Note: the PDK is modified. The flow below ran on ASAP7 with modified .lib files, in which the cells' delays, pin capacitances and power were randomly rescaled. The results are therefore not those of the original ASAP7. The other PDK files (.lef, .gds, wire RC) are unchanged.

$ cat src/rtl/uart_msg_arbiter.sv
// Round-robin arbiter that lets N_REQ emulator requesters share one UART transmitter.
// Each granted message is framed by a header byte (A0|id); a stalled message is aborted with FF.
module uart_msg_arbiter #(
    parameter int N_REQ       = 4,
    parameter int TIMEOUT_CYC = 1600
) (
    input  logic                 clk,
    input  logic                 reset_n,
    input  logic [N_REQ-1:0]     req_valid,
    input  logic [8*N_REQ-1:0]   req_data,
    input  logic [N_REQ-1:0]     req_last,
    output logic [N_REQ-1:0]     req_ready,
    output logic [7:0]           tx_data,
    output logic                 tx_valid,
    input  logic                 tx_ready,
    output logic [2:0]           grant_id,
    output logic                 busy,
    output logic                 timeout_pulse
);

    typedef enum logic [1:0] {
        ST_IDLE,
        ST_HDR,
        ST_DATA,
        ST_ABORT
    } state_t;

    localparam logic [15:0] STALL_LIMIT = 16'(TIMEOUT_CYC - 1);
    localparam logic [2:0]  LAST_IDX    = 3'(N_REQ - 1);

    state_t      r_state, w_state_nxt;
    logic [2:0]  r_rr_ptr, w_rr_ptr_nxt;
    logic [2:0]  r_grant, w_grant_nxt;
    logic [15:0] r_stall, w_stall_nxt;
    logic        r_timeout_pulse, w_timeout_nxt;

    logic        w_own_valid;
    logic        w_own_last;
    logic [7:0]  w_own_data;
    logic        w_found_hi, w_found_lo;
    logic [2:0]  w_pick_hi, w_pick_lo, w_pick;
    logic [2:0]  w_next_ptr;

    // Owner-side view of the request bus, selected by the current grant.
    always_comb begin
        w_own_valid = 1'b0;
        w_own_last  = 1'b0;
        w_own_data  = 8'h00;
        for (int i = 0; i < N_REQ; i++) begin
            if (r_grant == 3'(i)) begin
                w_own_valid = req_valid[i];
                w_own_last  = req_last[i];
                w_own_data  = req_data[8*i +: 8];
            end
        end
    end

    // Cyclic priority from rr_ptr: prefer the lowest valid index at or above the
    // pointer, otherwise wrap to the lowest valid index overall.
    always_comb begin
        w_found_hi = 1'b0;
        w_found_lo = 1'b0;
        w_pick_hi  = 3'd0;
        w_pick_lo  = 3'd0;
        for (int i = N_REQ - 1; i >= 0; i--) begin
            if (req_valid[i]) begin
                w_found_lo = 1'b1;
                w_pick_lo  = 3'(i);
                if (3'(i) >= r_rr_ptr) begin
                    w_found_hi = 1'b1;
                    w_pick_hi  = 3'(i);
                end
            end
        end
    end

    assign w_pick     = w_found_hi ? w_pick_hi : w_pick_lo;
    assign w_next_ptr = (r_grant == LAST_IDX) ? 3'd0 : r_grant + 3'd1;

    // NOTE: every output of this block gets a default before the case statement,
    // so no path leaves a signal unassigned and no latch is inferred.
    always_comb begin
        w_state_nxt   = r_state;
        w_rr_ptr_nxt  = r_rr_ptr;
        w_grant_nxt   = r_grant;
        w_stall_nxt   = r_stall;
        w_timeout_nxt = 1'b0;
        tx_valid      = 1'b0;
        tx_data       = 8'h00;
        req_ready     = '0;

        case (r_state)
            ST_IDLE: begin
                w_stall_nxt = 16'd0;
                if (w_found_lo) begin
                    w_grant_nxt = w_pick;
                    w_state_nxt = ST_HDR;
                end
            end

            ST_HDR: begin
                tx_valid = 1'b1;
                tx_data  = 8'hA0 | {5'd0, r_grant};
                if (tx_ready) begin
                    w_stall_nxt = 16'd0;
                    w_state_nxt = ST_DATA;
                end
            end

            ST_DATA: begin
                tx_valid = w_own_valid;
                tx_data  = w_own_data;
                for (int i = 0; i < N_REQ; i++) begin
                    req_ready[i] = tx_ready && (r_grant == 3'(i));
                end
                if (w_own_valid) begin
                    // Waiting on tx_ready is not a requester stall.
                    if (tx_ready) begin
                        w_stall_nxt = 16'd0;
                        if (w_own_last) begin
                            w_rr_ptr_nxt = w_next_ptr;
                            w_state_nxt  = ST_IDLE;
                        end
                    end
                end else if (r_stall == STALL_LIMIT) begin
                    w_timeout_nxt = 1'b1;
                    w_state_nxt   = ST_ABORT;
                end else begin
                    w_stall_nxt = r_stall + 16'd1;
                end
            end

            ST_ABORT: begin
                tx_valid = 1'b1;
                tx_data  = 8'hFF;
                if (tx_ready) begin
                    w_rr_ptr_nxt = w_next_ptr;
                    w_state_nxt  = ST_IDLE;
                end
            end

            default: w_state_nxt = ST_IDLE;
        endcase
    end

    // NOTE: state registers use non-blocking assignments so every flop samples
    // the pre-edge values regardless of process evaluation order.
    always_ff @(posedge clk or negedge reset_n) begin
        if (!reset_n) begin
            r_state         <= ST_IDLE;
            r_rr_ptr        <= 3'd0;
            r_grant         <= 3'd0;
            r_stall         <= 16'd0;
            r_timeout_pulse <= 1'b0;
        end else begin
            r_state         <= w_state_nxt;
            r_rr_ptr        <= w_rr_ptr_nxt;
            r_grant         <= w_grant_nxt;
            r_stall         <= w_stall_nxt;
            r_timeout_pulse <= w_timeout_nxt;
        end
    end

    assign grant_id      = r_grant;
    assign busy          = (r_state != ST_IDLE);
    assign timeout_pulse = r_timeout_pulse;

endmodule

$ cat config.mk
export PLATFORM = asap7
export DESIGN_NAME = uart_msg_arbiter
export DESIGN_NICKNAME = d
export VERILOG_FILES = /design/src/rtl/uart_msg_arbiter.sv
export SDC_FILE = /design/constraint.sdc
export NUM_CORES = 1
export LEC_CHECK = 0
export ABC_AREA = 1
export ABC_CLOCK_PERIOD_IN_PS = 420
export BUFFER_PORTS_ARGS = -buffer_cell BUFx2_ASAP7_75t_R
export CAP_MARGIN = 20
export CORE_ASPECT_RATIO = 1.1
export CORE_MARGIN = 1
export CORE_UTILIZATION = 49
export CORNER = TC
export DETAILED_ROUTE_END_ITERATION = 6
export GPL_ROUTABILITY_DRIVEN = 0
export MAX_ROUTING_LAYER = M5
export PLACE_DENSITY = 0.75
export SLEW_MARGIN = 0
export SYNTH_ARGS = -nofsm -noshare
export SYNTH_HDL_FRONTEND = slang
export SYNTH_SLANG_ARGS = --single-unit
export TC_NLDM_LIB_FILES = /design/modified/asap7sc7p5t_AO_RVT_TT_nldm_211120.lib /design/modified/asap7sc7p5t_INVBUF_RVT_TT_nldm_220122.lib /design/modified/asap7sc7p5t_OA_RVT_TT_nldm_211120.lib /design/modified/asap7sc7p5t_SIMPLE_RVT_TT_nldm_211120.lib /design/modified/asap7sc7p5t_SEQ_RVT_TT_nldm_220123.lib
$ cat constraint.sdc
# times in ps, capacitances in fF
create_clock -name clk -period 420 [get_ports clk]
set_clock_uncertainty 20 [all_clocks]
set_input_delay 0 -clock clk [delete_from_list [all_inputs] [get_ports clk]]
set_output_delay 0 -clock clk [all_outputs]
set_load 2 [all_outputs]
$ cat asap7_excerpts/config.mk
# Excerpt of asap7/config.mk
# The design's config.mk overrides what is set with ?=.
export DONT_USE_CELLS          = *x1p*_ASAP7* *xp*_ASAP7*
export DONT_USE_CELLS          += SDF* ICG*
export IO_PLACER_H             ?= M4
export IO_PLACER_V             ?= M5
export MIN_ROUTING_LAYER       ?= M2
export MIN_CLK_ROUTING_LAYER   ?= M4
export MAX_ROUTING_LAYER       ?= M7
$ cat asap7_excerpts/tech.lef
# Excerpt of asap7/lef/asap7_tech_1x_201209.lef
LAYER M1
  TYPE ROUTING ;
  DIRECTION VERTICAL ;
  PITCH 0.036 ;
  WIDTH 0.018 ;
END M1
LAYER M2
  TYPE ROUTING ;
  DIRECTION HORIZONTAL ;
  WIDTH 0.018 ;
  PITCH 0.045 0.036 ;
END M2
LAYER M3
  TYPE ROUTING ;
  DIRECTION VERTICAL ;
  PITCH 0.036 ;
  WIDTH 0.018 ;
END M3
LAYER M4
  TYPE ROUTING ;
  DIRECTION HORIZONTAL ;
  PITCH 0.048 ;
  WIDTH 0.024 ;
END M4
LAYER M5
  TYPE ROUTING ;
  DIRECTION VERTICAL ;
  PITCH 0.048 ;
  WIDTH 0.024 ;
END M5
LAYER M6
  TYPE ROUTING ;
  DIRECTION HORIZONTAL ;
  PITCH 0.064 ;
  WIDTH 0.032 ;
END M6
LAYER M7
  TYPE ROUTING ;
  DIRECTION VERTICAL ;
  PITCH 0.064 ;
  WIDTH 0.032 ;
  TYPE ROUTING ;
  DIRECTION VERTICAL ;
END M7
# Excerpt of asap7/lef/asap7sc7p5t_28_R_1x_220121a.lef
SITE asap7sc7p5t
  CLASS CORE ;
  SIZE 0.054 BY 0.270 ;
END asap7sc7p5t
$ cat asap7_excerpts/setRC.tcl
# Excerpt of asap7/setRC.tcl
# Resistance in kohm and capacitance in fF, per um of wire. Final timing uses extracted values instead.
set_layer_rc -layer M2 -resistance 4.62311E-02 -capacitance 1.84542E-01
set_layer_rc -layer M3 -resistance 3.63251E-02 -capacitance 1.53955E-01
set_layer_rc -layer M4 -resistance 2.03083E-02 -capacitance 1.89434E-01
set_layer_rc -layer M5 -resistance 1.93005E-02 -capacitance 1.71593E-01
set_layer_rc -layer M6 -resistance 1.18619E-02 -capacitance 1.76146E-01
set_layer_rc -layer M7 -resistance 1.25311E-02 -capacitance 1.47030E-01
set_wire_rc -signal -resistance 3.23151E-02 -capacitance 1.73323E-01
set_wire_rc -clock -resistance 5.13971E-02 -capacitance 1.44549E-01
$ cat asap7_excerpts/modified/cells.lib
/* modified .lib (not the original values) */
/* An excerpt, not the whole library; the values are the modified ones that the flow read. It holds,
   for a selection of cell families, the type with the most total area after synthesis (run 1). Some
   cells of the worst setup path after synthesis (run 1) are included. Some of that path's arcs have
   their delay table, with only the index points near the path's slews and loads. Further tables are
   examples, with their first few index points only. Units and nominal conditions, the same in each
   file, are given once. Other cells, attributes and tables are omitted. */
/* /design/modified/asap7sc7p5t_AO_RVT_TT_nldm_211120.lib (modified) */
library (asap7sc7p5t_AO_RVT_TT_nldm_211120) {
  delay_model : table_lookup;
  capacitive_load_unit (1,ff);
  leakage_power_unit : "1pW";
  time_unit : "1ps";
  voltage_unit : "1V";
  nom_voltage : 0.7;
  lu_table_template (delay_template_7x7_x1) {
    variable_1 : input_net_transition;
    variable_2 : total_output_net_capacitance;
  }
  power_lut_template (power_template_7x7_x1) {
    variable_1 : input_transition_time;
    variable_2 : total_output_net_capacitance;
  }
  cell (AO21x1_ASAP7_75t_R) {
    area : 0.08748;
    leakage_power () {
      value : 149.24;
    }
    pin (Y) {
      direction : output;
      function : "(A1 * A2) + (B)";
      max_capacitance : 46.08;
      internal_power () {
        related_pin : "B";
        when : "(!A1 * !A2)";
        rise_power (power_template_7x7_x1) {
          index_1 ("5, 10");
          index_2 ("0.72, 1.44");
          values ( \
            "0.0646861, 0.0672806", \
            "0.0620237, 0.0644717" \
          );
        }
      }
    }
    pin (A1) {
      direction : input;
      capacitance : 0.695031;
    }
    pin (A2) {
      direction : input;
      capacitance : 0.712525;
    }
    pin (B) {
      direction : input;
      capacitance : 0.713421;
    }
  }
  cell (AOI21x1_ASAP7_75t_R) {
    area : 0.11664;
    pin (Y) {
      direction : output;
      function : "(!A1 * !B) + (!A2 * !B)";
      max_capacitance : 23.04;
      timing () {
        related_pin : "A2";
        timing_sense : negative_unate;
        timing_type : combinational;
        cell_fall (delay_template_7x7_x1) {
          index_1 ("5, 10, 20, 40");
          index_2 ("2.88, 5.76");
          values ( \
            "11.9416, 18.9224", \
            "12.9938, 19.9759", \
            "15.0457, 22.0493", \
            "18.5578, 26.1251" \
          );
        }
      }
    }
    pin (A1) {
      direction : input;
      capacitance : 1.39065;
    }
    pin (A2) {
      direction : input;
      capacitance : 1.20411;
    }
    pin (B) {
      direction : input;
      capacitance : 1.41796;
    }
  }
}
/* /design/modified/asap7sc7p5t_INVBUF_RVT_TT_nldm_220122.lib (modified) */
library (asap7sc7p5t_INVBUF_RVT_TT_nldm_211120) {
  lu_table_template (delay_template_7x7_x1) {
    variable_1 : input_net_transition;
    variable_2 : total_output_net_capacitance;
  }
  cell (BUFx2_ASAP7_75t_R) {
    area : 0.0729;
    leakage_power () {
      value : 102.319;
    }
    pin (Y) {
      direction : output;
      function : "A";
      max_capacitance : 92.16;
    }
    pin (A) {
      direction : input;
      capacitance : 0.534279;
    }
  }
  cell (BUFx6f_ASAP7_75t_R) {
    area : 0.1458;
    pin (Y) {
      direction : output;
      function : "A";
      max_capacitance : 184.32;
      timing () {
        related_pin : "A";
        timing_sense : positive_unate;
        timing_type : combinational;
        cell_fall (delay_template_7x7_x1) {
          index_1 ("20, 40");
          index_2 ("5.76, 11.52");
          values ( \
            "18.0788, 20.98", \
            "22.7938, 25.7958" \
          );
        }
      }
    }
    pin (A) {
      direction : input;
      capacitance : 1.20287;
    }
  }
  cell (INVx1_ASAP7_75t_R) {
    area : 0.04374;
    leakage_power () {
      value : 52.182;
    }
    pin (Y) {
      direction : output;
      function : "!A";
      max_capacitance : 46.08;
      timing () {
        related_pin : "A";
        timing_sense : negative_unate;
        timing_type : combinational;
        cell_rise (delay_template_7x7_x1) {
          index_1 ("5, 10, 20");
          index_2 ("0.72, 1.44, 2.88");
          values ( \
            "6.90715, 9.84125, 15.5755", \
            "8.69936, 11.6159, 17.3129", \
            "11.5932, 15.2686, 21.1646" \
          );
        }
      }
    }
    pin (A) {
      direction : input;
      capacitance : 0.855501;
    }
  }
}
/* /design/modified/asap7sc7p5t_OA_RVT_TT_nldm_211120.lib (modified) */
library (asap7sc7p5t_OA_RVT_TT_nldm_211120) {
  lu_table_template (delay_template_7x7_x1) {
    variable_1 : input_net_transition;
    variable_2 : total_output_net_capacitance;
  }
  cell (OA21x2_ASAP7_75t_R) {
    area : 0.10206;
    leakage_power () {
      value : 112.028;
    }
    pin (Y) {
      direction : output;
      function : "(A1 * B) + (A2 * B)";
      max_capacitance : 92.16;
      timing () {
        related_pin : "A1";
        timing_sense : positive_unate;
        timing_type : combinational;
        cell_rise (delay_template_7x7_x1) {
          index_1 ("5, 10, 20");
          index_2 ("1.44, 2.88, 5.76");
          values ( \
            "29.4489, 34.5978, 43.5345", \
            "31.5722, 36.7177, 45.6434", \
            "36.1939, 41.2612, 50.2026" \
          );
        }
      }
    }
    pin (A1) {
      direction : input;
      capacitance : 0.621246;
    }
    pin (A2) {
      direction : input;
      capacitance : 0.655078;
    }
    pin (B) {
      direction : input;
      capacitance : 0.641372;
    }
  }
}
/* /design/modified/asap7sc7p5t_SIMPLE_RVT_TT_nldm_211120.lib (modified) */
library (asap7sc7p5t_SIMPLE_RVT_TT_nldm_211120) {
  lu_table_template (delay_template_7x7_x1) {
    variable_1 : input_net_transition;
    variable_2 : total_output_net_capacitance;
  }
  power_lut_template (power_template_7x7_x1) {
    variable_1 : input_transition_time;
    variable_2 : total_output_net_capacitance;
  }
  cell (AND3x1_ASAP7_75t_R) {
    area : 0.08748;
    leakage_power () {
      value : 96.7296;
    }
    pin (Y) {
      direction : output;
      function : "(A * B * C)";
      max_capacitance : 46.08;
      timing () {
        related_pin : "A";
        timing_sense : positive_unate;
        timing_type : combinational;
        cell_rise (delay_template_7x7_x1) {
          index_1 ("40, 80, 160");
          index_2 ("0.72, 1.44");
          values ( \
            "23.8223, 26.7724", \
            "28.8958, 31.8518", \
            "36.0576, 39.1195" \
          );
        }
      }
      internal_power () {
        related_pin : "C";
        rise_power (power_template_7x7_x1) {
          index_1 ("5, 10");
          index_2 ("0.72, 1.44");
          values ( \
            "0.0538439, 0.0561926", \
            "0.0520733, 0.0543144" \
          );
        }
      }
    }
    pin (A) {
      direction : input;
      capacitance : 0.648731;
    }
    pin (B) {
      direction : input;
      capacitance : 0.608317;
    }
    pin (C) {
      direction : input;
      capacitance : 0.607519;
    }
  }
  cell (NAND2x1_ASAP7_75t_R) {
    area : 0.08748;
    leakage_power () {
      value : 85.7614;
    }
    pin (Y) {
      direction : output;
      function : "(!A) + (!B)";
      max_capacitance : 46.08;
    }
    pin (A) {
      direction : input;
      capacitance : 1.109;
    }
    pin (B) {
      direction : input;
      capacitance : 1.10917;
    }
  }
  cell (NAND2x2_ASAP7_75t_R) {
    area : 0.1458;
    pin (Y) {
      direction : output;
      function : "(!A) + (!B)";
      max_capacitance : 92.16;
      timing () {
        related_pin : "A";
        timing_sense : negative_unate;
        timing_type : combinational;
        cell_rise (delay_template_7x7_x1) {
          index_1 ("10, 20, 40");
          index_2 ("1.44, 2.88");
          values ( \
            "12.3615, 15.4461", \
            "16.1155, 19.2507", \
            "21.8261, 26.0419" \
          );
        }
      }
    }
    pin (A) {
      direction : input;
      capacitance : 2.1527;
    }
    pin (B) {
      direction : input;
      capacitance : 2.28426;
    }
  }
  cell (NOR2x1_ASAP7_75t_R) {
    area : 0.08748;
    leakage_power () {
      value : 50.0583;
    }
    pin (Y) {
      direction : output;
      function : "(!A * !B)";
      max_capacitance : 46.08;
      timing () {
        related_pin : "A";
        timing_sense : negative_unate;
        timing_type : combinational;
        cell_rise (delay_template_7x7_x1) {
          index_1 ("5, 10");
          index_2 ("0.72, 1.44");
          values ( \
            "10.4457, 13.6034", \
            "12.138, 15.3206" \
          );
        }
      }
    }
    pin (A) {
      direction : input;
      capacitance : 1.472;
    }
    pin (B) {
      direction : input;
      capacitance : 1.49525;
    }
  }
  cell (OR3x1_ASAP7_75t_R) {
    area : 0.08748;
    leakage_power () {
      value : 86.9321;
    }
    pin (Y) {
      direction : output;
      function : "(A) + (B) + (C)";
      max_capacitance : 46.08;
      timing () {
        related_pin : "A";
        timing_sense : positive_unate;
        timing_type : combinational;
        cell_rise (delay_template_7x7_x1) {
          index_1 ("5, 10");
          index_2 ("0.72, 1.44, 2.88");
          values ( \
            "14.9013, 18.3288, 24.8424", \
            "16.778, 20.1991, 26.723" \
          );
        }
      }
    }
    pin (A) {
      direction : input;
      capacitance : 0.627;
    }
    pin (B) {
      direction : input;
      capacitance : 0.586246;
    }
    pin (C) {
      direction : input;
      capacitance : 0.586549;
    }
  }
  cell (TIEHIx1_ASAP7_75t_R) {
    area : 0.04374;
    leakage_power () {
      value : 0.534868;
    }
    pin (H) {
      direction : output;
      function : "1";
    }
  }
  cell (XOR2x2_ASAP7_75t_R) {
    area : 0.16038;
    leakage_power () {
      value : 265.617;
    }
    pin (Y) {
      direction : output;
      function : "(A * !B) + (!A * B)";
      max_capacitance : 92.16;
      timing () {
        related_pin : "A";
        timing_sense : positive_unate;
        timing_type : combinational;
        when : "!B";
        cell_rise (delay_template_7x7_x1) {
          index_1 ("5, 10, 20");
          index_2 ("1.44, 2.88");
          values ( \
            "17.246, 20.1708", \
            "18.1491, 21.072", \
            "19.8237, 22.7329" \
          );
        }
      }
    }
    pin (A) {
      direction : input;
      capacitance : 1.17867;
    }
    pin (B) {
      direction : input;
      capacitance : 1.2442;
    }
  }
}
/* /design/modified/asap7sc7p5t_SEQ_RVT_TT_nldm_220123.lib (modified) */
library (asap7sc7p5t_SEQ_RVT_TT_nldm_220123) {
  lu_table_template (delay_template_7x7) {
    variable_1 : input_net_transition;
    variable_2 : total_output_net_capacitance;
  }
  power_lut_template (passive_power_template_7x1) {
    variable_1 : input_transition_time;
  }
  cell (DFFASRHQNx1_ASAP7_75t_R) {
    area : 0.37908;
    leakage_power () {
      value : 239.501;
    }
    pin (QN) {
      direction : output;
      function : "IQN";
      max_capacitance : 46.08;
      timing () {
        related_pin : "CLK";
        timing_sense : non_unate;
        timing_type : rising_edge;
        cell_fall (delay_template_7x7) {
          index_1 ("5, 10");
          index_2 ("2.88, 5.76, 11.52");
          values ( \
            "87.3809, 104.839, 132.938", \
            "89.629, 107.087, 135.192" \
          );
        }
      }
    }
    pin (CLK) {
      direction : input;
      capacitance : 0.472157;
      internal_power () {
        when : "(!D * !RESETN * !SETN * !QN)";
        rise_power (passive_power_template_7x1) {
          index_1 ("5, 10");
          values ( \
            "0.144188, 0.142618" \
          );
        }
      }
    }
    pin (D) {
      direction : input;
      capacitance : 0.572913;
    }
    pin (RESETN) {
      direction : input;
      capacitance : 0.754586;
    }
    pin (SETN) {
      direction : input;
      capacitance : 1.10104;
    }
    ff (IQN,IQNN) {
      clear : "!SETN";
      clocked_on : "CLK";
      next_state : "!D";
      preset : "!RESETN";
    }
  }
}
The following results are with the modified .lib, not the original.
### Cells and area after synthesis (run 1), for the excerpt's cell types

Cells by type:

| cell type | number | total area (um^2) |
|---|---|---|
| DFFASRHQNx1 | 23 | 8.719 |
| AO21x1 | 36 | 3.149 |
| AND3x1 | 32 | 2.799 |
| AOI21x1 | 20 | 2.333 |
| NAND2x1 | 17 | 1.487 |
| INVx1 | 32 | 1.400 |
| NOR2x1 | 11 | 0.962 |
| XOR2x2 | 6 | 0.962 |
| NAND2x2 | 5 | 0.729 |
| BUFx2 | 6 | 0.437 |
| OA21x2 | 4 | 0.408 |
| BUFx6f | 2 | 0.292 |
| OR3x1 | 2 | 0.175 |
| TIEHIx1 | 1 | 0.044 |
| types not in the excerpt (21) | 75 | 8.835 |
| total | 272 | 32.732 |

### Worst setup path after synthesis (run 1), arc by arc

No wires, ideal clock.

| start of the path | value |
|---|---|
| path kind | reg-to-reg |
| launch clock arrival | 0.0 ps |

Arcs:

| cell type | arc | edge in and out | input transition (ps) | load (fF) | cell delay (ps) |
|---|---|---|---|---|---|
| DFFASRHQNx1 | CLK -> QN | rise -> fall | 0.0 | 3.44 | 88.5 |
| BUFx4f | A -> Y | fall -> fall | 54.3 | 9.50 | 29.9 |
| AND2x4 | A -> Y | fall -> fall | 16.7 | 6.12 | 20.8 |
| AOI22x1 | B1 -> Y | fall -> rise | 11.6 | 6.50 | 31.4 |
| AND3x1 | A -> Y | rise -> rise | 55.7 | 1.20 | 27.8 |
| BUFx6f | A -> Y | rise -> rise | 13.8 | 6.58 | 15.9 |
| AOI21x1 | A2 -> Y | rise -> fall | 10.8 | 4.17 | 16.3 |
| BUFx6f | A -> Y | fall -> fall | 28.1 | 9.38 | 21.8 |
| AO21x2 | A1 -> Y | fall -> fall | 12.1 | 2.07 | 23.7 |
| NAND2x2 | A -> Y | fall -> rise | 12.3 | 0.57 | 11.4 |

| at the end point | value |
|---|---|
| arrival | 287.6 ps |
| required time | 370.7 ps |
| slack | 83.2 ps |

The following results are with the modified .lib, not the original.
==> results.yml, run 1 <==
routing:
  drt_wl_total_um: 766
  routed_length_on_m2_um: 286
  viasPerCell: 6.62
  route.antenna.remaining_nets: 0
  drt_iter0_drc: 79
  detailed_routed_wire_length_on_m4_um: 89
  post-route-drc-count: 0
  first_pass_iters: 4
  dr_total_vias: 2859
  routed-wl-m3_um: 382
  wire_per_inst_um: 1.77
grt:
  largest_net_degree_at_the_start_of_global_routing: 24
  grt_pass1_wl_mm: 1.25
  first_global_vias: 2740
  groute.usage.overall_pct: 12.0
  global_route.overflow_total: 0
cells_and_area:
  drive_above_1_share_pct: 36.5
  area.sequential_um2: 8.72
  num-nets-final: 414
  multiInputGateArea_um2: 20.9
  layout.cells.most_common_list: "BUFx2_ASAP7_75t_R (82), AO21x1_ASAP7_75t_R (36), INVx1_ASAP7_75t_R (32), AND3x1_ASAP7_75t_R (32)"
  number_of_diodes_added_for_antenna_fixing: 0
  stdcell_count: 432
  final_common_cell: "BUFx2_ASAP7_75t_R"
  area_growth_syn_to_layout_pct: 24.3
  final.fill_count: 375
floorplanning:
  fp.dieW_um: 9.79
  ios: 61
  initial_utilization_pct: 50.6
  fp-row-count: 31
  die-height_um: 10.6
  floorplan.core_area_um2: 64.6
  die_area_um2: 104
timing:
  worst_hold_slack_ps: 2.59
  slew_viol_final: 0
  setup-tns-final_ps: 0
  max_clk_rate_ghz: 2.64
  slew-limit-headroom_pct: 68.8
  finalCriticalPeriod_ps: 378
  finalWorstSetupSlack_ps: 41.9
  rsz_0062_raised_after_global_routing: "false"
  worst_slew_pin_slew_ps: 99.9
  post-route-period-util_pct: 90.0
  hold_viol_final: 0
  setup_viol_count_final: 0
power_and_ir_drop:
  seq_power_share_pct: 10.9
  pwr_cell_area_nw_per_um2: 9640
  p_leak_nw: 29.3
  power.share.switching_pct: 64.6
  vdd.ir_drop.worst_mv: 2.80
  power.combinational.fraction_pct: 82.0
  power_mw: 0.392
  pwr-share-clk_pct: 7.1
  power_switching_mw: 0.253
  p_int_mw: 0.139
flow_run:
  drv.max_cap_violation_count: 0
worst_setup_path:
  critPathLaunchType: "flop"
  setup.worst_path.end_class: "flop"
  timing.critical_path.arrival_ps: 376
  timing.critical_path.required_ps: 417
  critical_setup_path_kind: "flop to flop"
  worstPathMaxFanout: 7
synthesis:
  yosys_register_bits: 23
  postSynth.asyncResetShare_pct: 100
  post_synth_instance_area_um2: 32.7
  post_synth.cell_area_avg_um2: 0.120
  seq_area_frac_synth_pct: 26.6
  post_synth_inst_count: 272
  ys_flop_type: "DFFASRHQNx1_ASAP7_75t_R"
  synthesis.yosys.warnings: 1
  synthDistinctLibCells: 35
clocking:
  tritoncts_num_sinks: 23
  numCtsBuffers: 3
  clk_pin_slew_worst_paths_ps: 33
  cts-htree-levels: 1
  worstSkewPairLatency_ps: 38
  bufs_on_longest_clock_path: 2
  cts_setup_buffers: 0
  ctsRootBufferMaster: "BUFx2_ASAP7_75t_R"
  cts_tree: "done"
placement:
  buffer_ports.inserted: 59
  pre_cts_ws_ps: 48.8
  dp_cells: 409
  place.detailed.hpwl_um: 619
outcome:
  outcome: "finished, final reports clean"
min_path:
  class_of_the_most_critical_hold_timing_path: "input pin to flop"
-- routing by layer --
layer  GRT usage (%)  part of all wire, %  up-vias
M1                 -                    -     1116
M2              20.5                   37     1542
M3              19.4                   50      192
M4              3.26                   12        9
M5              1.44                  1.0        0
M6                 -                    0        0
M7                 -                    0        -
-- path summary, 6_finish.rpt --
check | start | end | slack, ps | cells after the start
max in group asynchronous | reset_n | r_stall[9] | 337 | 8
min in group asynchronous | reset_n | r_stall[3] | 11 | 8
hold / removal | tx_ready | r_stall[5] | 3 | 6
setup / recovery | r_stall[0] | r_stall[9] | 42 | 8
setup reg to reg | r_stall[0] | r_stall[9] | 42 | 8
hold reg to reg | r_state[1] | r_state[1] | 60 | 2
-- cell type report --
class / instances / share of cell area, %
clock buffers: 4 / 0.717
inverters: 36 / 4.26
multi-input cells: 199 / 51.3
flip-flops and latches: 23 / 21.4
well taps: 62 / 4.44
tie cells: 24 / 2.58
repair buffers: 84 / 15.3
-- cells in the mapped netlist (3+ instances only) --
cell type	number	area, µm²
AND3x1_ASAP7_75t_R	32	2.80
AND4x1_ASAP7_75t_R	5	0.510
NAND3x1_ASAP7_75t_R	4	0.642
NOR2x1_ASAP7_75t_R	11	0.962
AO221x1_ASAP7_75t_R	6	0.875
AOI21x1_ASAP7_75t_R	20	2.33
AOI211x1_ASAP7_75t_R	3	0.525
NAND2x1_ASAP7_75t_R	17	1.49
AND2x4_ASAP7_75t_R	3	0.437
NAND2x2_ASAP7_75t_R	5	0.729
AO21x1_ASAP7_75t_R	36	3.15
AO22x1_ASAP7_75t_R	13	1.71
XOR2x2_ASAP7_75t_R	6	0.962
AO21x2_ASAP7_75t_R	4	0.408
BUFx2_ASAP7_75t_R	6	0.437
AND2x2_ASAP7_75t_R	19	1.66
OA21x2_ASAP7_75t_R	4	0.408
DFFASRHQNx1_ASAP7_75t_R	23	8.72
INVx1_ASAP7_75t_R	32	1.40
-- power groups by stage --
| stage | Combinational [mW] | Clock, mW | Sequential [mW] |
|---|---|---|---|
| global route | 0.338 | 0.0299 | 0.0435 |
| CTS | 0.321 | 0.0284 | 0.0427 |
| floorplan | 0.269 | 0 | 0.0395 |
| global placement | 0.312 | 0 | 0.0433 |
| detailed placement | 0.313 | 0 | 0.0436 |
| finish | 0.322 | 0.0280 | 0.0428 |
-- worst max-delay path, cell delays in order, from the launching register on --
cell and delay [ps]:
DFFASRHQNx1_ASAP7_75t_R 113, INVx1_ASAP7_75t_R 38, AND3x1_ASAP7_75t_R 38, AND3x1_ASAP7_75t_R 28, AND2x2_ASAP7_75t_R 23, AOI21x1_ASAP7_75t_R 29, BUFx3_ASAP7_75t_R 29, AO21x2_ASAP7_75t_R 25
NAND2x2_ASAP7_75t_R 12
-- metrics by stage --
step | cell area, µm² | util, %
final | 40.7 | 63.0
after global routing | 40.7 | 63.0
after CTS | 40.7 | 63.0
after detailed placement | 39.0 | 60.4
after global placement | 39.0 | 60.4
after floorplan | 33.7 | -
-- timing repair --
item                                   in CTS  in global routing
endpoints found under the hold margin      29                  0
hold buffers                               19                  0
gates resized for setup                     0                  0
-- logic make-up after synthesis --
kind of cell	share of synthesized area (%)
flops	26.6
compound gates	31.1
xor+xnor	2.94
other cells	0.267
buf+inv	9.31
simple gates	29.7
-- sequential cells by signal (all words and copies together), names as in the netlist --
register,count
timeout_pulse,1
grant_id,2
r_rr_ptr,2
r_state,2
r_stall,16
No activity file was read; power rests on OpenSTA's default activity.
==> run 2: changes to the inputs <==
--- a/config.mk
+++ b/config.mk
@@ -7,16 +7,18 @@
 export LEC_CHECK = 0
 export ABC_AREA = 1
 export ABC_CLOCK_PERIOD_IN_PS = 420
-export BUFFER_PORTS_ARGS = -buffer_cell BUFx2_ASAP7_75t_R
 export CAP_MARGIN = 20
+export CELL_PAD_IN_SITES_DETAIL_PLACEMENT = 0
+export CELL_PAD_IN_SITES_GLOBAL_PLACEMENT = 1
 export CORE_ASPECT_RATIO = 1.1
 export CORE_MARGIN = 1
 export CORE_UTILIZATION = 49
 export CORNER = TC
 export DETAILED_ROUTE_END_ITERATION = 6
+export DONT_BUFFER_PORTS = 1
 export GPL_ROUTABILITY_DRIVEN = 0
 export MAX_ROUTING_LAYER = M5
-export PLACE_DENSITY = 0.75
+export PLACE_DENSITY_LB_ADDON = 0.1
 export SLEW_MARGIN = 0
 export SYNTH_ARGS = -nofsm -noshare
 export SYNTH_HDL_FRONTEND = slang
The following results are with the modified .lib, not the original.
==> results.yml, run 2 (synthesis gave the netlist of run 1 again) <==
timing:
  max_clk_rate_ghz: 2.56
  slew-limit-headroom_pct: 61.9
  setup-tns-final_ps: 0
  hold_viol_final: 0
  finalWorstSetupSlack_ps: 29.6
  rsz_0062_raised_after_global_routing: "false"
  worst_slew_pin_slew_ps: 122
  worst_hold_slack_ps: 2.49
  finalCriticalPeriod_ps: 390
  setup_viol_count_final: 0
  post-route-period-util_pct: 93.0
  slew_viol_final: 0
power_and_ir_drop:
  power.share.switching_pct: 67.0
  power.combinational.fraction_pct: 80.9
  pwr_cell_area_nw_per_um2: 9950
  p_int_mw: 0.122
  power_switching_mw: 0.248
  vdd.ir_drop.worst_mv: 3.34
  p_leak_nw: 26.9
  pwr-share-clk_pct: 7.7
  power_mw: 0.370
  seq_power_share_pct: 11.5
worst_setup_path:
  critical_setup_path_kind: "flop to flop"
  timing.critical_path.arrival_ps: 390
  timing.critical_path.required_ps: 420
  path_cells: "INVx1 > AND3x1 > AND3x1 > AND2x2 > AOI21x1 > NAND2x2 > AO22x2"
  worst_path_largest_cell_delay_ps: 113
  setup.worst_path.end_class: "flop"
  worstPathMaxFanout: 12
  cpMostUsedCell: "AND3x1_ASAP7_75t_R"
  cp_slowest_cell: "DFFASRHQNx1_ASAP7_75t_R"
  critPathLaunchType: "flop"
routing:
  route.antenna.remaining_nets: 0
  viasPerCell: 6.95
  drt_wl_total_um: 757
  dr_total_vias: 2667
  post-route-drc-count: 0
  drt_iter0_drc: 37
  wire_per_inst_um: 1.97
  first_pass_iters: 4
cells_and_area:
  final.fill_count: 386
  number_of_diodes_added_for_antenna_fixing: 0
  drive_above_1_share_pct: 27.0
  final_common_cell: "AO21x1_ASAP7_75t_R"
  area_growth_syn_to_layout_pct: 13.7
  postLayoutCoreUtil_pct: 57.6
  largest_register: "r_stall"
  stdcell_count: 384
  layout.cells.most_common_list: "AO21x1_ASAP7_75t_R (36), BUFx2_ASAP7_75t_R (33), INVx1_ASAP7_75t_R (32), AND3x1_ASAP7_75t_R (32)"
  flip_flop_count_of_the_largest_register_after_layout: 16
  final_design_area_no_fill_um2: 37.2
  num-nets-final: 366
placement:
  pre_cts_ws_ps: 37.0
  buffer_ports.inserted: 0
  dpl-instance-area_um2: 34.8
  dp_cells: 351
  place.detailed.hpwl_um: 575
grt:
  m3_usage_pct: 19.2
  groute.usage.overall_pct: 11.7
  grt_pass1_wl_mm: 1.20
  global_route.peak_usage_layer: "M2"
  global_route.overflow_total: 0
  largest_net_degree_at_the_start_of_global_routing: 24
  m2_usage_pct: 20.4
  grt_util_m4_pct: 1.71
  first_global_vias: 2583
clocking:
  cts_tree: "done"
  numCtsBuffers: 3
  bufs_on_longest_clock_path: 2
  clk_pin_slew_worst_paths_ps: 33
  cts-htree-levels: 1
  cts_setup_buffers: 0
  tritoncts_num_sinks: 23
  ctsRootBufferMaster: "BUFx2_ASAP7_75t_R"
  worstSkewPairLatency_ps: 38
floorplanning:
  ios: 61
  die_area_um2: 104
  floorplan.core_area_um2: 64.6
  initial_utilization_pct: 50.6
  die-height_um: 10.6
  fp.dieW_um: 9.79
  fp-row-count: 31
outcome:
  outcome: "finished, final reports clean"
flow_run:
  drv.max_cap_violation_count: 0
min_path:
  class_of_the_most_critical_hold_timing_path: "input pin to flop"
==> run 2: timing repair <==
| action | 4_1_cts | 5_1_grt |
|---|---|---|
| hold buffers | 29 | 0 |
| resized for setup | 0 | 0 |
| endpoints found under the hold margin | 42 | 0 |
==> run 2: worst paths after layout <==
path                              from          end  slack (ps)  cells past startpoint
min in group asynchronous      reset_n  r_stall[13]           4                      7
max in group asynchronous      reset_n   r_state[0]         347                      7
hold / removal             req_last[1]  r_rr_ptr[0]           2                      6
setup / recovery            r_stall[0]  r_stall[11]          30                      7
hold reg to reg             r_state[1]   r_state[1]          59                      2
setup reg to reg            r_stall[0]  r_stall[11]          30                      7
==> run 2: power by group through the flow <==
stage	Combinational (mW)	Clock [mW]	Sequential, mW
global placement	0.284	0	0.0434
global route	0.313	0.0305	0.0433
floorplan	0.269	0	0.0395
CTS	0.298	0.0288	0.0426
finish	0.299	0.0284	0.0424
detailed placement	0.284	0	0.0434
==> run 2: cell type report <==
type,count,area [µm²],area share [%]
timing repair buffer,36,2.73,7.33
tap,62,1.81,4.86
tie,24,1.05,2.82
inverter,36,1.74,4.66
multi-input combinational,199,20.9,56.1
sequential,23,8.72,23.4
clock buffer,4,0.292,0.784
==> run 2: routing by layer <==
| metal | share of wire (%) | vias to the layer above | routed length [µm] |
|---|---|---|---|
| M2 | 39 | 1439 | 293 |
| M1 | - | 1020 | - |
| M6 | 0 | 0 | 0 |
| M4 | 8.1 | 20 | 61 |
| M7 | 0 | - | 0 |
| M3 | 50 | 188 | 379 |
| M5 | 2.9 | 0 | 22 |
==> run 2: critical path, delay by kind of cell (launching register included) <==
kind / cells / cell delay, ps
AOI/OAI and AO/OA: 2 / 71
buffers and inverters: 1 / 37
DFF: 1 / 113
and+or+nand+nor: 4 / 129
